File: src/rtl/sata_oob_pkg.sv
// Shared SATA OOB definitions: FSM state encoding, timeout cycle arithmetic
// and retry counter width, reused by the host controller, coder and detector.
package sata_oob_pkg;

    typedef enum logic [3:0] {
        IDLE,
        RST_SEND,
        RST_WAIT,
        INIT_WAIT,
        WAKE_SEND,
        WAKE_WAIT,
        DEV_WAKE,
        ALIGN_WAIT,
        LINKUP
    } oob_state_t;

    localparam int RETRY_W = 8;

    // Bit positions of the two timeout flags reported by sata_oob_timer.
    localparam int TMO_INIT  = 0;
    localparam int TMO_ALIGN = 1;

    // Rounded cycle count for a timeout given in microseconds at a kHz clock.
    function automatic int unsigned tmo_cycles(input int unsigned clkfreq_khz,
                                               input int unsigned tmo_us);
        longint unsigned prod;
        prod = 64'(clkfreq_khz) * 64'(tmo_us) + 64'd500;
        return 32'(prod / 64'd1000);
    endfunction

endpackage

File: src/rtl/sata_oob_timer.sv
// Single shared OOB timeout counter; one expiry flag per configured limit,
// each raised when the count reaches that limit minus one.
module sata_oob_timer import sata_oob_pkg::*; #(
    parameter int unsigned LIMIT_INIT  = 100,
    parameter int unsigned LIMIT_ALIGN = 88
) (
    input  logic       clk,
    input  logic       reset,
    input  logic       clear,
    input  logic       run,
    output logic [1:0] expired
);

    localparam int unsigned MAX_LIMIT = (LIMIT_INIT > LIMIT_ALIGN) ? LIMIT_INIT : LIMIT_ALIGN;
    localparam int W = (MAX_LIMIT > 1) ? $clog2(MAX_LIMIT) : 1;

    logic [W-1:0] count;

    always_ff @(posedge clk or posedge reset) begin
        if (reset) begin
            count <= '0;
        end else if (clear) begin
            count <= '0;
        end else if (run) begin
            count <= count + W'(1);
        end
    end

    always_comb begin
        expired            = '0;
        expired[TMO_INIT]  = (count == W'(LIMIT_INIT - 1));
        expired[TMO_ALIGN] = (count == W'(LIMIT_ALIGN - 1));
    end

endmodule

File: src/rtl/sata_oob_host_ctrl.sv
// SATA host OOB sequencer: COMRESET/COMINIT, COMWAKE handshake and ALIGN
// lock, with timeout retries and device-initiated reset handling.
module sata_oob_host_ctrl import sata_oob_pkg::*; #(
    parameter int unsigned CLKFREQ     = 100_000,
    parameter int unsigned INITTMO_US  = 10_000,
    parameter int unsigned ALIGNTMO_US = 880
) (
    input  logic               reset,
    input  logic               clk,
    input  logic               enable,
    input  logic               coder_ready,
    output logic               coder_cominit,
    output logic               coder_comwake,
    output logic               oobfinish,
    input  logic               rx_cominit,
    input  logic               rx_comwake,
    input  logic               rx_align,
    output logic               tx_align,
    output logic               link_up,
    output logic [RETRY_W-1:0] retry_cnt
);

    localparam int unsigned INIT_LIMIT  = tmo_cycles(CLKFREQ, INITTMO_US);
    localparam int unsigned ALIGN_LIMIT = tmo_cycles(CLKFREQ, ALIGNTMO_US);

    oob_state_t         state;
    oob_state_t         state_next;
    logic               first;
    logic               timeout_hit;
    logic [RETRY_W-1:0] retry_next;
    logic               oobfinish_next;
    logic               tx_align_next;
    logic               link_up_next;
    logic               timer_clear;
    logic               timer_run;
    logic [1:0]         expired;

    sata_oob_timer #(
        .LIMIT_INIT  (INIT_LIMIT),
        .LIMIT_ALIGN (ALIGN_LIMIT)
    ) u_timer (
        .clk     (clk),
        .reset   (reset),
        .clear   (timer_clear),
        .run     (timer_run),
        .expired (expired)
    );

    always_ff @(posedge clk or posedge reset) begin
        if (reset) begin
            state     <= IDLE;
            first     <= 1'b0;
            retry_cnt <= '0;
            oobfinish <= 1'b0;
            tx_align  <= 1'b0;
            link_up   <= 1'b0;
        end else begin
            state     <= state_next;
            first     <= (state_next != state);
            retry_cnt <= retry_next;
            oobfinish <= oobfinish_next;
            tx_align  <= tx_align_next;
            link_up   <= link_up_next;
        end
    end

    // enable=0 beats a device COMINIT, which beats everything state-specific;
    // command pulses are only raised on the non-preempted paths.
    always_comb begin
        state_next    = state;
        coder_cominit = 1'b0;
        coder_comwake = 1'b0;
        timeout_hit   = 1'b0;
        retry_next    = retry_cnt;

        if (!enable) begin
            state_next = IDLE;
        end else if (rx_cominit && (state inside {WAKE_SEND, WAKE_WAIT, DEV_WAKE, ALIGN_WAIT, LINKUP})) begin
            state_next = RST_SEND;
        end else begin
            case (state)
                IDLE: state_next = RST_SEND;
                RST_SEND: begin
                    if (coder_ready) begin
                        coder_cominit = 1'b1;
                        state_next    = RST_WAIT;
                    end
                end
                RST_WAIT: if (!first && coder_ready) state_next = INIT_WAIT;
                INIT_WAIT: begin
                    if (rx_cominit) begin
                        state_next = WAKE_SEND;
                    end else if (expired[TMO_INIT]) begin
                        state_next  = RST_SEND;
                        timeout_hit = 1'b1;
                    end
                end
                WAKE_SEND: begin
                    if (coder_ready) begin
                        coder_comwake = 1'b1;
                        state_next    = WAKE_WAIT;
                    end
                end
                WAKE_WAIT: if (!first && coder_ready) state_next = DEV_WAKE;
                DEV_WAKE: begin
                    if (rx_comwake) begin
                        state_next = ALIGN_WAIT;
                    end else if (expired[TMO_INIT]) begin
                        state_next  = RST_SEND;
                        timeout_hit = 1'b1;
                    end
                end
                ALIGN_WAIT: begin
                    if (rx_align) begin
                        state_next = LINKUP;
                    end else if (expired[TMO_ALIGN]) begin
                        state_next  = RST_SEND;
                        timeout_hit = 1'b1;
                    end
                end
                LINKUP:  state_next = LINKUP;
                default: state_next = IDLE;
            endcase
        end

        if (timeout_hit && (retry_cnt != '1)) retry_next = retry_cnt + RETRY_W'(1);
        if ((state_next == LINKUP) && (state != LINKUP)) retry_next = '0;

        oobfinish_next = (state_next inside {ALIGN_WAIT, LINKUP});
        tx_align_next  = (state_next == LINKUP);
        link_up_next   = (state_next == LINKUP);
        timer_clear    = (state_next != state);
        timer_run      = (state inside {INIT_WAIT, DEV_WAKE, ALIGN_WAIT});
    end

endmodule

File: config.mk
export PLATFORM = ihp-sg13g2
export DESIGN_NAME = sata_oob_host_ctrl
export DESIGN_NICKNAME = d
export VERILOG_FILES = /design/src/rtl/sata_oob_pkg.sv /design/src/rtl/sata_oob_timer.sv /design/src/rtl/sata_oob_host_ctrl.sv
export SDC_FILE = /design/constraint.sdc
export NUM_CORES = 1
export LEC_CHECK = 0
export BUFFER_PORTS_ARGS = -buffer_cell sg13g2_buf_2
export CAP_MARGIN = 20
export CORE_ASPECT_RATIO = 0.8
export CORE_MARGIN = 18
export CORE_UTILIZATION = 48
export DETAILED_ROUTE_END_ITERATION = 7
export PLACE_DENSITY = 0.67
export SLEW_MARGIN = 30
export SYNTH_ARGS = -nofsm -noshare
export SYNTH_HDL_FRONTEND = slang
export SYNTH_SLANG_ARGS = --single-unit
File: constraint.sdc
create_clock -name clk -period 3.13 [get_ports clk]
set_input_delay 0.313 -clock clk [delete_from_list [all_inputs] [get_ports clk]]
set_output_delay 0.313 -clock clk [all_outputs]
set_load 0.005 [all_outputs]
# Yosys cells after proc, flatten, opt, wreduce, memory -nomap -nowiden
# Cells that the tools add are included.
# op_classes
n_addsub	2
n_eq_ne	15
n_mux	31
n_reduce_logical	11
# op_table
op	count
4-bit 2-to-1 mux	11
20-bit 2-to-1 mux	2
4-bit one-hot mux with 9 select lines	1
20-bit by 1-bit adder with 20-bit output, second input constant	1
20-bit by 17-bit == test with 1-bit output, second input constant	1
20-bit == test, second input constant	1
4-bit by 3-bit == test with 1-bit output, second input constant	5
8-bit 2-to-1 mux	2
1-bit 2-to-1 mux	14
8-bit by 1-bit adder with 8-bit output, second input constant	1
4-bit by 2-bit == test with 1-bit output, second input constant	2
4-bit == test, second input constant	2
8-bit inequality test, second input constant	1
2-bit nonzero test	3
5-bit nonzero test	1
4-bit by 1-bit == test with 1-bit output, second input constant	1
1-bit logical AND	4
4-bit logical NOT	1
4-bit inequality test	1
4-bit inequality test, second input constant	1
1-bit one-hot mux with 3 select lines	1
3-bit nonzero test	1
1-bit logical NOT	1
# totals
register_bits	35
inputBits	7
output_inout_bits	13
wordCells	65

# Longest topological paths before layout
# Gate-level depths: netlist of run 1.
# logic_depth
depth_word	9
depth_mapped	8
depth_no_buf	6

# Cells and area by module
# From an unflattened synthesis of run 1, not the netlist that was laid out.
# unflattened
hier_cells	266
hier_area_um2	4004.3
# modules_own_cells
module	instances	cells_per_inst	area_per_inst_um2	seq_area_each_um2
sata_oob_host_ctrl	1	153	2059.3	685.8
sata_oob_timer	1	113	1945.0	979.8

# Worst setup path before layout of run 1
# OpenSTA, ideal clock, no wires.
# synth_path
kind	register to register
from	register, netlist name link_up
to	register u_timer.count[18]
setup_ns	0.139
arrival_ns	1.246
required_ns	2.991
slack_ns	1.745
stages_incl_launch_ff	8
path_buffers	1
synth_period_minus_slack_ns	1.385
cell_sequence	dfrbpq_1 buf_8 nand2b_2 nor4_2 and4_1 nand4_1 xor2_1 a221oi_1
# synth_lines
item	line	text
end signal: assignment	sata_oob_timer.sv:25	count <= count + W'(1);
end: declaration	sata_oob_timer.sv:17	logic [W-1:0] count;

# Worst setup path in the final report of run 1
# layout_path
from	register u_timer.count[9]
to	register u_timer.count[10]
# layout_via
elab_chain_len	8
word_cells_on_any_way	15
cone_classes	add/sub (1); eq/ne (3); mux (10); reduce/logical (1)
# layout_rtl
item	line	text
20-bit by 17-bit == test with 1-bit output / 20-bit == test (equally long branches)	sata_oob_timer.sv:32, sata_oob_timer.sv:31	
4-bit 2-to-1 mux (on tied branches)	sata_oob_host_ctrl.sv:116, sata_oob_host_ctrl.sv:93, sata_oob_host_ctrl.sv:108	
4-bit 2-to-1 mux (on tied branches)	sata_oob_host_ctrl.sv:114, sata_oob_host_ctrl.sv:91, sata_oob_host_ctrl.sv:106	
4-bit one-hot mux with 9 select lines	sata_oob_host_ctrl.sv:81	case (state)
4-bit 2-to-1 mux	sata_oob_host_ctrl.sv:78	end else if (rx_cominit && (state inside {WAKE_SEND, WAKE_WAIT, DEV_WAKE, ALIGN_WAIT, LINKUP})) begin
4-bit 2-to-1 mux	sata_oob_host_ctrl.sv:76	if (!enable) begin
4-bit inequality test	sata_oob_host_ctrl.sv:132	timer_clear = (state_next != state);
20-bit 2-to-1 mux / 2-bit nonzero test (equally long branches)	n/a	
# Several ways; a longest one is shown, not always the timed one. The select of a mux whose other input is x is not followed.
# A chain may end at the register's enable or synchronous reset.

==> flow_metrics.py, run 1 <==
metrics = {
    "clocking": {
        "clk_pin_slew_ns": 0.04,
        "h-tree-depth": 3,
        "cts_setup_buffers": 0,
        "ctsHoldBuffers": 0,
        "root_buffer": "buf_4",
        "clk_latency_ns": 0.23,
        "cts_tree": "done",
        "cts_buffer_depth": 2,
        "cts.sinks": 34,
        "cts_buffers": 9,
        "cts-resized-gates": 0,
    },
    "placed_design": {
        "gp_congestion": 0.487,
        "detailed_place_hpwl_um": 5890,
        "port_buffers": 19,
        "pre_cts_slack_ns": 1.37,
    },
    "detailed_routing": {
        "wl_per_cell_um": 23.8,
        "via_per_inst": 6.68,
        "drc": 0,
        "routed_wl_um": 7690,
        "drt_first_pass_iters": 4,
        "vias": 2157,
        "drtIter0Drc": 164,
        "drtAntennaViolNets": 0,
    },
    "final_layout": {
        "multiInputGateArea_um2": 2310,
        "drive_above_1_share_pct": 10.2,
        "final_util_pct": 55.3,
        "num_antenna_cells": 0,
        "nets": 326,
        "final-seq-area_um2": 1670,
        "areaGrowthSynthToFinish_pct": 8.94,
        "fillers": 488,
    },
    "global_routing": {
        "grt_usage_pct": 6.60,
        "antenna_found_initial": 0,
        "grt_pass1_wl_um": 12500,
        "grt_pass1_vias": 2167,
        "globalRoute.totalOverflow": 0,
        "grt_max_degree": 9,
    },
    "floorplanning": {
        "die_x_um": 141,
        "initial_core_util_pct": 50.8,
        "num_rows": 21,
        "io_pins": 20,
        "die-area_um2": 16800,
        "dieHeight_um": 120,
        "coreArea_um2": 8270,
        "tapCellCount": 0,
    },
    "critical_path": {
        "crit_type": "flip-flop to flip-flop",
        "required_ns": 3.23,
        "critPathLaunchType": "flip-flop",
        "worst_ep_arrival_time_ns": 1.91,
        "cp-end-kind": "flip-flop",
        "cp_max_fo": 7,
    },
    "timing": {
        "postLayoutSetupSlackWorst_ns": 1.32,
        "finalCritPeriodShare_pct": 57.7,
        "skew_ns": 0.00724,
        "rsz0062_at_grt": "no",
        "worst_slew_pin_slew_ns": 0.359,
        "relSlewSlack_pct": 85.7,
        "drv_slew": 0,
        "drv_fanout": 0,
        "fin_crit_ns": 1.81,
        "fin_setup_tns_ns": 0,
        "setup_violations": 0,
        "finalHoldViolCount": 0,
        "max_freq_ghz": 0.553,
        "hold_ws_ns": 0.334,
    },
    "yosys": {
        "yosysTopAreaCell": "dfrbpq_1",
        "syn_avg_cell_area_um2": 14.9,
        "synth_top_area_share_pct": 39.7,
        "syn-num-nets": 288,
        "ys_types": 31,
        "post-synth-top-count-cell": "dfrbpq_1",
        "yosysSeqAreaShare_pct": 39.7,
        "synth_area_um2": 4200,
        "synth_area_leaders": "dfrbpq_1 40%, a221oi_1 6.6%, xor2_1 4.5%",
        "synth_cells": 281,
        "ys_ff_latch": 34,
        "ys_warn_count": 1,
        "synthTopCellsByCount": "34 x dfrbpq_1, 24 x nor2_1, 20 x a21oi_1",
        "ys.flop_type": "dfrbpq_1",
    },
    "pwr": {
        "ir_drop_uv": 2900,
        "p_leak_uw": 0.242,
        "power_density_nw_per_um2": 275,
    },
    "outcome": {
        "status": "complete, no violations",
    },
    "run": {
        "maxCapViolCount": 0,
    },
    "hold_path": {
        "holdCritPathClass": "flip-flop to flip-flop",
    },
}
## report_power, final
part	internal, µW	switching (µW)
registers	653	36.1
logic	121	226
clock network	111	110
## stage by stage
| step | instances | instance area [µm²] | power, µW |
|---|---|---|---|
| floorplan | 281 | 4200 | 930 |
| CTS | 323 | 4580 | 1260 |
| global placement | 308 | 4410 | 1030 |
| global route | 323 | 4580 | 1330 |
| detailed placement | 308 | 4410 | 1040 |
| finish | 323 | 4580 | 1260 |
## final timing paths
path                             startpoint                end  slack (ns)  depth (start not counted)
max                        u_timer.count[9]  u_timer.count[10]        1.32                          8
min                        u_timer.count[2]   u_timer.count[2]        0.33                          2
max reg2reg                u_timer.count[9]  u_timer.count[10]        1.32                          8
min reg2reg                u_timer.count[2]   u_timer.count[2]        0.33                          2
max in group asynchronous             reset  u_timer.count[12]        2.31                          4
min in group asynchronous             reset  u_timer.count[15]        0.36                          2
## flip-flops by register name, indices dropped and copies added (netlist names)
| signal | count |
|---|---|
| state | 3 |
| first | 1 |
| u_timer.count | 20 |
| retry_cnt | 8 |
| link_up | 1 |
| oobfinish | 1 |
## kinds of logic after synthesis
logic type      synth area share (%)
compound gates                  17.4
flops                           39.7
xor+xnor                        6.57
mux                             2.16
simple gates                    29.0
buf+inv                         5.27
## layout by cell type, fill, tap and decap left out, drive strengths merged, types with 6 or more instances in the layout
master	instances
nand4	10
a21o	10
nand2b	12
nor3	9
xnor2	6
inv	22
nand2	15
a21oi	20
nand3	19
o21ai	10
nor2	24
a221oi	19
xor2	13
and2	6
nor2b	6
dfrbpq	34
nor4	8
buf	52
## worst max-delay path, stage by stage (launching register included)
cell,delay (ns)
dfrbpq_1,0.24
nand4_1,0.21
nor4_1,0.25
nand3_1,0.18
a22oi_1,0.27
buf_1,0.18
buf_1,0.17
a21o_1,0.14
a21oi_1,0.04
## area by class of cell
cell class              count  share of cell area, %
repair buffers             43                   7.57
clock inverters             6                  0.714
multi-input cells         215                   50.6
flip-flops and latches     34                   36.4
inverters                  16                   1.90
clock buffers               9                   2.85
## routing by layer
layer	GRT usage (%)	wire length [µm]	share of wire [%]
Metal2	15.5	3610	47
Metal3	11.3	3860	50
Metal4	0.0847	213	2.8
Metal5	0	0	0
Power figures use the tool's default switching activity.
==> inputs of run 2 (changes only) <==
ABC_AREA = 1   (was default)
PLACE_DENSITY = 0.68   (was 0.67)
clock period = 1.8 ns   (was 3.13 ns; I/O delays follow)
==> run 2 against run 1 <==
Net effect:
- sequential share of layout area grew 2.0 points
- synthesized area fell by 6.4%
- synthesized cell count shrank 3.2%
- clock power up 73%
- sequential power up 52%
- power up 27%
- sequential cell count did not move
- clock-buffer cell count unchanged
- global-route usage fell by 0.95 points
- first-iteration DRC count is 60% lower
- final area decreased by 5.1%
- largest power group unchanged
==> flow_metrics.py, run 2 <==
metrics = {
    "timing": {
        "relSlewSlack_pct": 89.8,
        "finalHoldViolCount": 0,
        "setup_violations": 0,
        "finalCritPeriodShare_pct": 89.7,
        "drv_slew": 0,
        "fin_crit_ns": 1.61,
        "max_freq_ghz": 0.619,
        "worst_slew_pin_slew_ns": 0.256,
        "drv_fanout": 0,
        "skew_ns": 0.00582,
    },
    "pwr": {
        "power_density_nw_per_um2": 369,
        "p_leak_uw": 0.240,
        "ir_drop_uv": 4430,
        "total_power_uw": 1600,
    },
    "yosys": {
        "yosysTopAreaCell": "dfrbpq_1",
        "ys.flop_type": "dfrbpq_1",
        "yosysSeqAreaShare_pct": 42.4,
        "syn_avg_cell_area_um2": 14.5,
        "synth_area_leaders": "dfrbpq_1 42%, nand2_1 10%, nor3_2 9.6%",
        "ys_ff_latch": 34,
        "synth_area_um2": 3930,
        "syn-num-nets": 279,
        "ys_types": 28,
        "synth_top_area_share_pct": 42.4,
        "post-synth-top-count-cell": "nand2_1",
        "ys_warn_count": 1,
        "synthTopCellsByCount": "55 x nand2_1, 34 x dfrbpq_1, 32 x inv_1",
        "synth_cells": 272,
    },
    "final_layout": {
        "drive_above_1_share_pct": 25.5,
        "final_cell_mix": "55 x nand2_1, 38 x inv_1, 34 x dfrbpq_1, 23 x nor2_1, 23 x nor3_2",
        "reg.largest.list": "u_timer.count: 20 flops, retry_cnt: 8 flops, state: 3 flops",
        "fin_cells": 321,
        "top_register": "u_timer.count",
        "largest_reg_flops": 20,
        "final_util_pct": 54.3,
        "areaGrowthSynthToFinish_pct": 10.4,
        "post-route-cell-area_um2": 4340,
        "num_antenna_cells": 0,
        "layout_commonest_cell": "nand2_1",
        "nets": 324,
    },
    "clocking": {
        "cts_buffer_depth": 2,
        "cts_buffers": 9,
        "cts.sinks": 34,
        "clk_pin_slew_ns": 0.04,
        "cts-resized-gates": 0,
        "root_buffer": "buf_4",
        "cts_tree": "done",
        "h-tree-depth": 3,
        "clk_latency_ns": 0.22,
    },
    "hold_path": {
        "holdCritPathClass": "primary input to flip-flop",
    },
    "global_routing": {
        "antenna_found_initial": 0,
        "grt_pass1_vias": 1815,
        "globalRoute.totalOverflow": 0,
        "grt_usage_pct": 5.65,
        "grt_pass1_wl_um": 10300,
        "grt_max_degree": 9,
    },
    "floorplanning": {
        "die_x_um": 137,
        "tapCellCount": 0,
        "die-area_um2": 16000,
        "initial_core_util_pct": 49.1,
        "dieHeight_um": 117,
        "coreArea_um2": 8000,
        "io_pins": 20,
        "num_rows": 21,
    },
    "detailed_routing": {
        "drc": 0,
        "drtIter0Drc": 66,
        "via_per_inst": 5.48,
        "wl_per_cell_um": 19.5,
        "drt_first_pass_iters": 4,
        "vias": 1759,
        "drtAntennaViolNets": 0,
        "routed_wl_um": 6260,
    },
    "critical_path": {
        "path_cells": "inv_4 -> nand3_1 -> buf_4 -> nor3_1 -> nor2_1 -> nand2_1 -> nor2b_1 -> nand2_2 -> nand2_1 -> nand2_1 -> nand2_1 -> nand3_1 -> buf_2 -> buf_1 -> nor3_2",
        "path_common_cell": "nand2_1",
        "cp_max_fo": 7,
        "required_ns": 1.90,
        "cp-end-kind": "flip-flop",
        "critPathLaunchType": "flip-flop",
        "crit_type": "flip-flop to flip-flop",
        "max_stage_delay_ns": 0.29,
        "crit_path_top_delay_cell": "dfrbpq_1",
        "worst_ep_arrival_time_ns": 1.71,
    },
    "placed_design": {
        "port_buffers": 19,
        "postPlaceCellArea_um2": 4130,
        "dp.cells": 300,
        "gp_congestion": 0.480,
        "detailed_place_hpwl_um": 4830,
    },
    "run": {
        "maxCapViolCount": 0,
    },
    "outcome": {
        "status": "complete, no violations",
    },
}
## run 2: cell types whose count changed after synthesis, sizes merged, moves of 10 or more
cell	delta
xor2	-13
a21oi	-12
nand2	+48
buf	-11
xnor2	+11
inv	+22
nor2	+10
a221oi	-19
nor3	+20
## run 2: per-stage QoR
stage	setup WS [ns]	TNS (ns)	hold WS, ns
2_1_floorplan	0.520	0	0.287
3_3_place_gp	0.119	0	0.297
3_5_place_dp	0.127	0	0.305
4_1_cts	0.101	0	0.170
5_1_grt	-0.00863	-0.00863	0.168
6_report	0.186	0	0.172
## run 2: kinds of logic after synthesis
group                     count (synthesis)  share of synthesized area, %
and+or+nand+nor                         162                          39.5
DFF                                      34                          42.4
buffers and inverters                    43                          7.85
AOI/OAI and AO/OA                        16                          4.06
xor gates and xnor gates                 17                          6.28
## run 2: where the power goes
part           internal, µW  switching [µW]
clock network           193             190
registers              1040            12.7
logic                  56.9             109
## run 2: final timing paths
kind	cells past startpoint	from	endpoint	slack, ns
min in group asynchronous	2	reset	u_timer.count[3]	0.27
worst min-delay path	3	enable	state[0]	0.17
max in group asynchronous	4	reset	oobfinish	1.12
worst max register to register	15	link_up	u_timer.count[1]	0.19
worst min register to register	2	retry_cnt[7]	retry_cnt[7]	0.31
worst max-delay path	15	link_up	u_timer.count[1]	0.19
## run 2: layer usage
| metal | routed length (µm) | vias up | global-route usage [%] |
|---|---|---|---|
| Metal3 | 2820 | 28 | 9.11 |
| Metal5 | 0 | - | 0 |
| Metal4 | 119 | 0 | 0 |
| Metal2 | 3320 | 748 | 14.1 |
| Metal1 | - | 983 | - |
## run 2: layout make-up
class                   instances  area [µm²]
clock inverters                 6        32.7
clock buffers                   9         131
inverters                      38         225
repair buffers                 39         330
flip-flops and latches         34        1670
multi-input cells             195        1960
fillers                       488        3660
## run 2: repair_timing
item / 4_1_cts / 5_1_grt
hold buffers: 0 / 0
setup buffers: 0 / 6
endpoints found under the setup margin: 0 / 17
## run 2: worst max-delay path: cells and delay by family (launching register included)
| kind | cells | cell delay [ns] |
|---|---|---|
| buf+inv | 4 | 0.47 |
| flops | 1 | 0.29 |
| simple gates | 11 | 0.73 |
==> inputs of run 3 (changes only) <==
CORE_MARGIN = 17   (was 18)
==> run 3 against run 2 <==
Net effect:
- via count is 0.11% higher
- clock skew is 0.00068 ns higher
- wire length is 1.5% higher
- critical path depth is 4 lower
- final cell count is 2.8% lower
- final area is 1.6% lower
- worst hold slack worse by 0.0092 ns
- power is 0.73% lower
==> flow_metrics.py, run 3 (synthesis results as in run 2) <==
metrics = {
    "clocking": {
        "root_buffer": "buf_4",
        "cts_buffer_depth": 2,
        "clk_latency_ns": 0.22,
        "h-tree-depth": 3,
        "clk_pin_slew_ns": 0.04,
        "cts_tree": "done",
        "ctsHoldBuffers": 0,
        "cts_buffers": 9,
        "cts_setup_buffers": 0,
        "cts.sinks": 34,
    },
    "placed_design": {
        "pre_cts_slack_ns": 0.166,
        "port_buffers": 19,
        "detailed_place_hpwl_um": 5020,
        "gp_congestion": 0.480,
    },
    "final_layout": {
        "final_util_pct": 56.1,
        "nets": 315,
        "final-seq-area_um2": 1670,
        "layout_commonest_cell": "nand2_1",
        "areaGrowthSynthToFinish_pct": 8.68,
        "drive_above_1_share_pct": 26.6,
        "multiInputGateArea_um2": 1960,
        "num_antenna_cells": 0,
        "final_cell_mix": "55 x nand2_1, 38 x inv_1, 34 x dfrbpq_1, 24 x buf_2",
        "largest_reg_flops": 20,
        "reg.largest.list": "u_timer.count: 20 flops, retry_cnt: 8 flops, state: 3 flops",
        "top_register": "u_timer.count",
        "fillers": 455,
    },
    "floorplanning": {
        "die-area_um2": 15500,
        "io_pins": 20,
        "initial_core_util_pct": 51.6,
        "die_x_um": 135,
        "num_rows": 20,
        "coreArea_um2": 7620,
        "tapCellCount": 0,
        "dieHeight_um": 115,
    },
    "global_routing": {
        "globalRoutemetal4Util_pct": 0,
        "gr-usage-metal3_pct": 10.5,
        "antenna_found_initial": 0,
        "top_usage_layer": "Metal2",
        "grt_pass1_wl_um": 10400,
        "grt_usage_pct": 6.07,
        "grt_util_metal2_pct": 14.2,
        "globalRoute.totalOverflow": 0,
        "grt_pass1_vias": 1881,
        "grt_max_degree": 9,
    },
    "timing": {
        "fin_setup_tns_ns": 0,
        "hold_ws_ns": 0.163,
        "skew_ns": 0.00650,
        "finalCritPeriodShare_pct": 91.5,
        "finalHoldViolCount": 0,
        "fin_crit_ns": 1.65,
        "rsz0062_at_grt": "no",
        "max_freq_ghz": 0.607,
        "drv_fanout": 0,
        "postLayoutSetupSlackWorst_ns": 0.153,
        "drv_slew": 0,
        "relSlewSlack_pct": 88.9,
        "setup_violations": 0,
        "worst_slew_pin_slew_ns": 0.277,
    },
    "pwr": {
        "power.net_switching_uw": 305,
        "netSwitchingFraction_pct": 19.2,
        "p_leak_uw": 0.219,
        "p_seq_share_pct": 66.2,
        "total_power_uw": 1590,
        "ir_drop_uv": 3420,
        "p_int_uw": 1280,
        "comb_power_share_pct": 10.1,
        "power_density_nw_per_um2": 372,
        "p_clk_share_pct": 23.7,
    },
    "critical_path": {
        "required_ns": 1.89,
        "worst_ep_arrival_time_ns": 1.73,
        "critPathLaunchType": "flip-flop",
        "path_common_cell": "nand3_1",
        "cp_max_fo": 7,
        "crit_path_top_delay_cell": "dfrbpq_1",
        "cp-end-kind": "flip-flop",
        "max_stage_delay_ns": 0.27,
        "crit_type": "flip-flop to flip-flop",
        "path_cells": "nand3_1 -> nor3_1 -> nor2_1 -> nand2_1 -> nor2b_1 -> nand2_2 -> nand3_1 -> nand2_1 -> nand3_1 -> buf_2 -> nor3_2",
    },
    "detailed_routing": {
        "wl_metal4_um": 138,
        "drc": 0,
        "routed_wl_um": 6350,
        "drtAntennaViolNets": 0,
        "wl_metal3_um": 3110,
        "vias": 1761,
        "wl_per_cell_um": 20.4,
        "drtIter0Drc": 97,
        "wl_metal2_um": 3110,
        "via_per_inst": 5.64,
        "drt_first_pass_iters": 4,
    },
    "outcome": {
        "status": "complete, no violations",
    },
    "hold_path": {
        "holdCritPathClass": "primary input to flip-flop",
    },
    "run": {
        "maxCapViolCount": 0,
    },
}
==> run 3: cell count changes in the layout (fill, tap and decap cells not counted), sizes merged <==
cell,previous run,this run
buf,48,39
==> run 3: final cells by class <==
cell class,instances,share of cell area [%]
clock buffer,9,3.06
clock inverter,6,0.764
inverter,38,5.27
multi-input combinational,195,45.8
sequential,34,39.0
timing repair buffer,30,6.11
==> run 3: per-stage QoR <==
stage,instance area (µm²),cells
2_1_floorplan,3930,272
3_3_place_gp,4110,297
3_5_place_dp,4110,297
4_1_cts,4270,312
5_1_grt,4270,312
6_report,4270,312
==> run 3: routing by layer <==
layer | part of all wire, % | up-vias
Metal1 | - | 963
Metal2 | 49 | 768
Metal3 | 49 | 30
Metal4 | 2.2 | 0
Metal5 | 0 | -
==> run 3: repair_timing <==
item                                   CTS  global route
setup endpoints to repair                0             6
endpoints found under the hold margin    0             0
resized for setup                        0             1
==> run 3: power by group through the flow <==
| stage | logic, µW | clock network (µW) | registers [µW] |
|---|---|---|---|
| after global placement | 160 | 0 | 1060 |
| after global routing | 180 | 414 | 1050 |
| after detailed placement | 161 | 0 | 1060 |
| after floorplan | 132 | 0 | 1060 |
| final | 161 | 376 | 1050 |
| after CTS | 161 | 382 | 1050 |
==> run 3: final timing paths <==
| kind | startpoint | to | slack [ns] | cells after the start |
|---|---|---|---|---|
| max | state[2] | u_timer.count[0] | 0.15 | 11 |
| min | enable | state[0] | 0.16 | 3 |
| max reg2reg | state[2] | u_timer.count[0] | 0.15 | 11 |
| min reg2reg | retry_cnt[3] | retry_cnt[3] | 0.31 | 2 |
| max in group asynchronous | reset | retry_cnt[3] | 1.10 | 4 |
| min in group asynchronous | reset | u_timer.count[1] | 0.20 | 2 |
==> run 3: worst max-delay path, delay by kind of cell (launching register included) <==
kind	cells	cell delay, ns
buffers and inverters	1	0.20
and+or+nand+nor	10	1.05
DFF	1	0.27
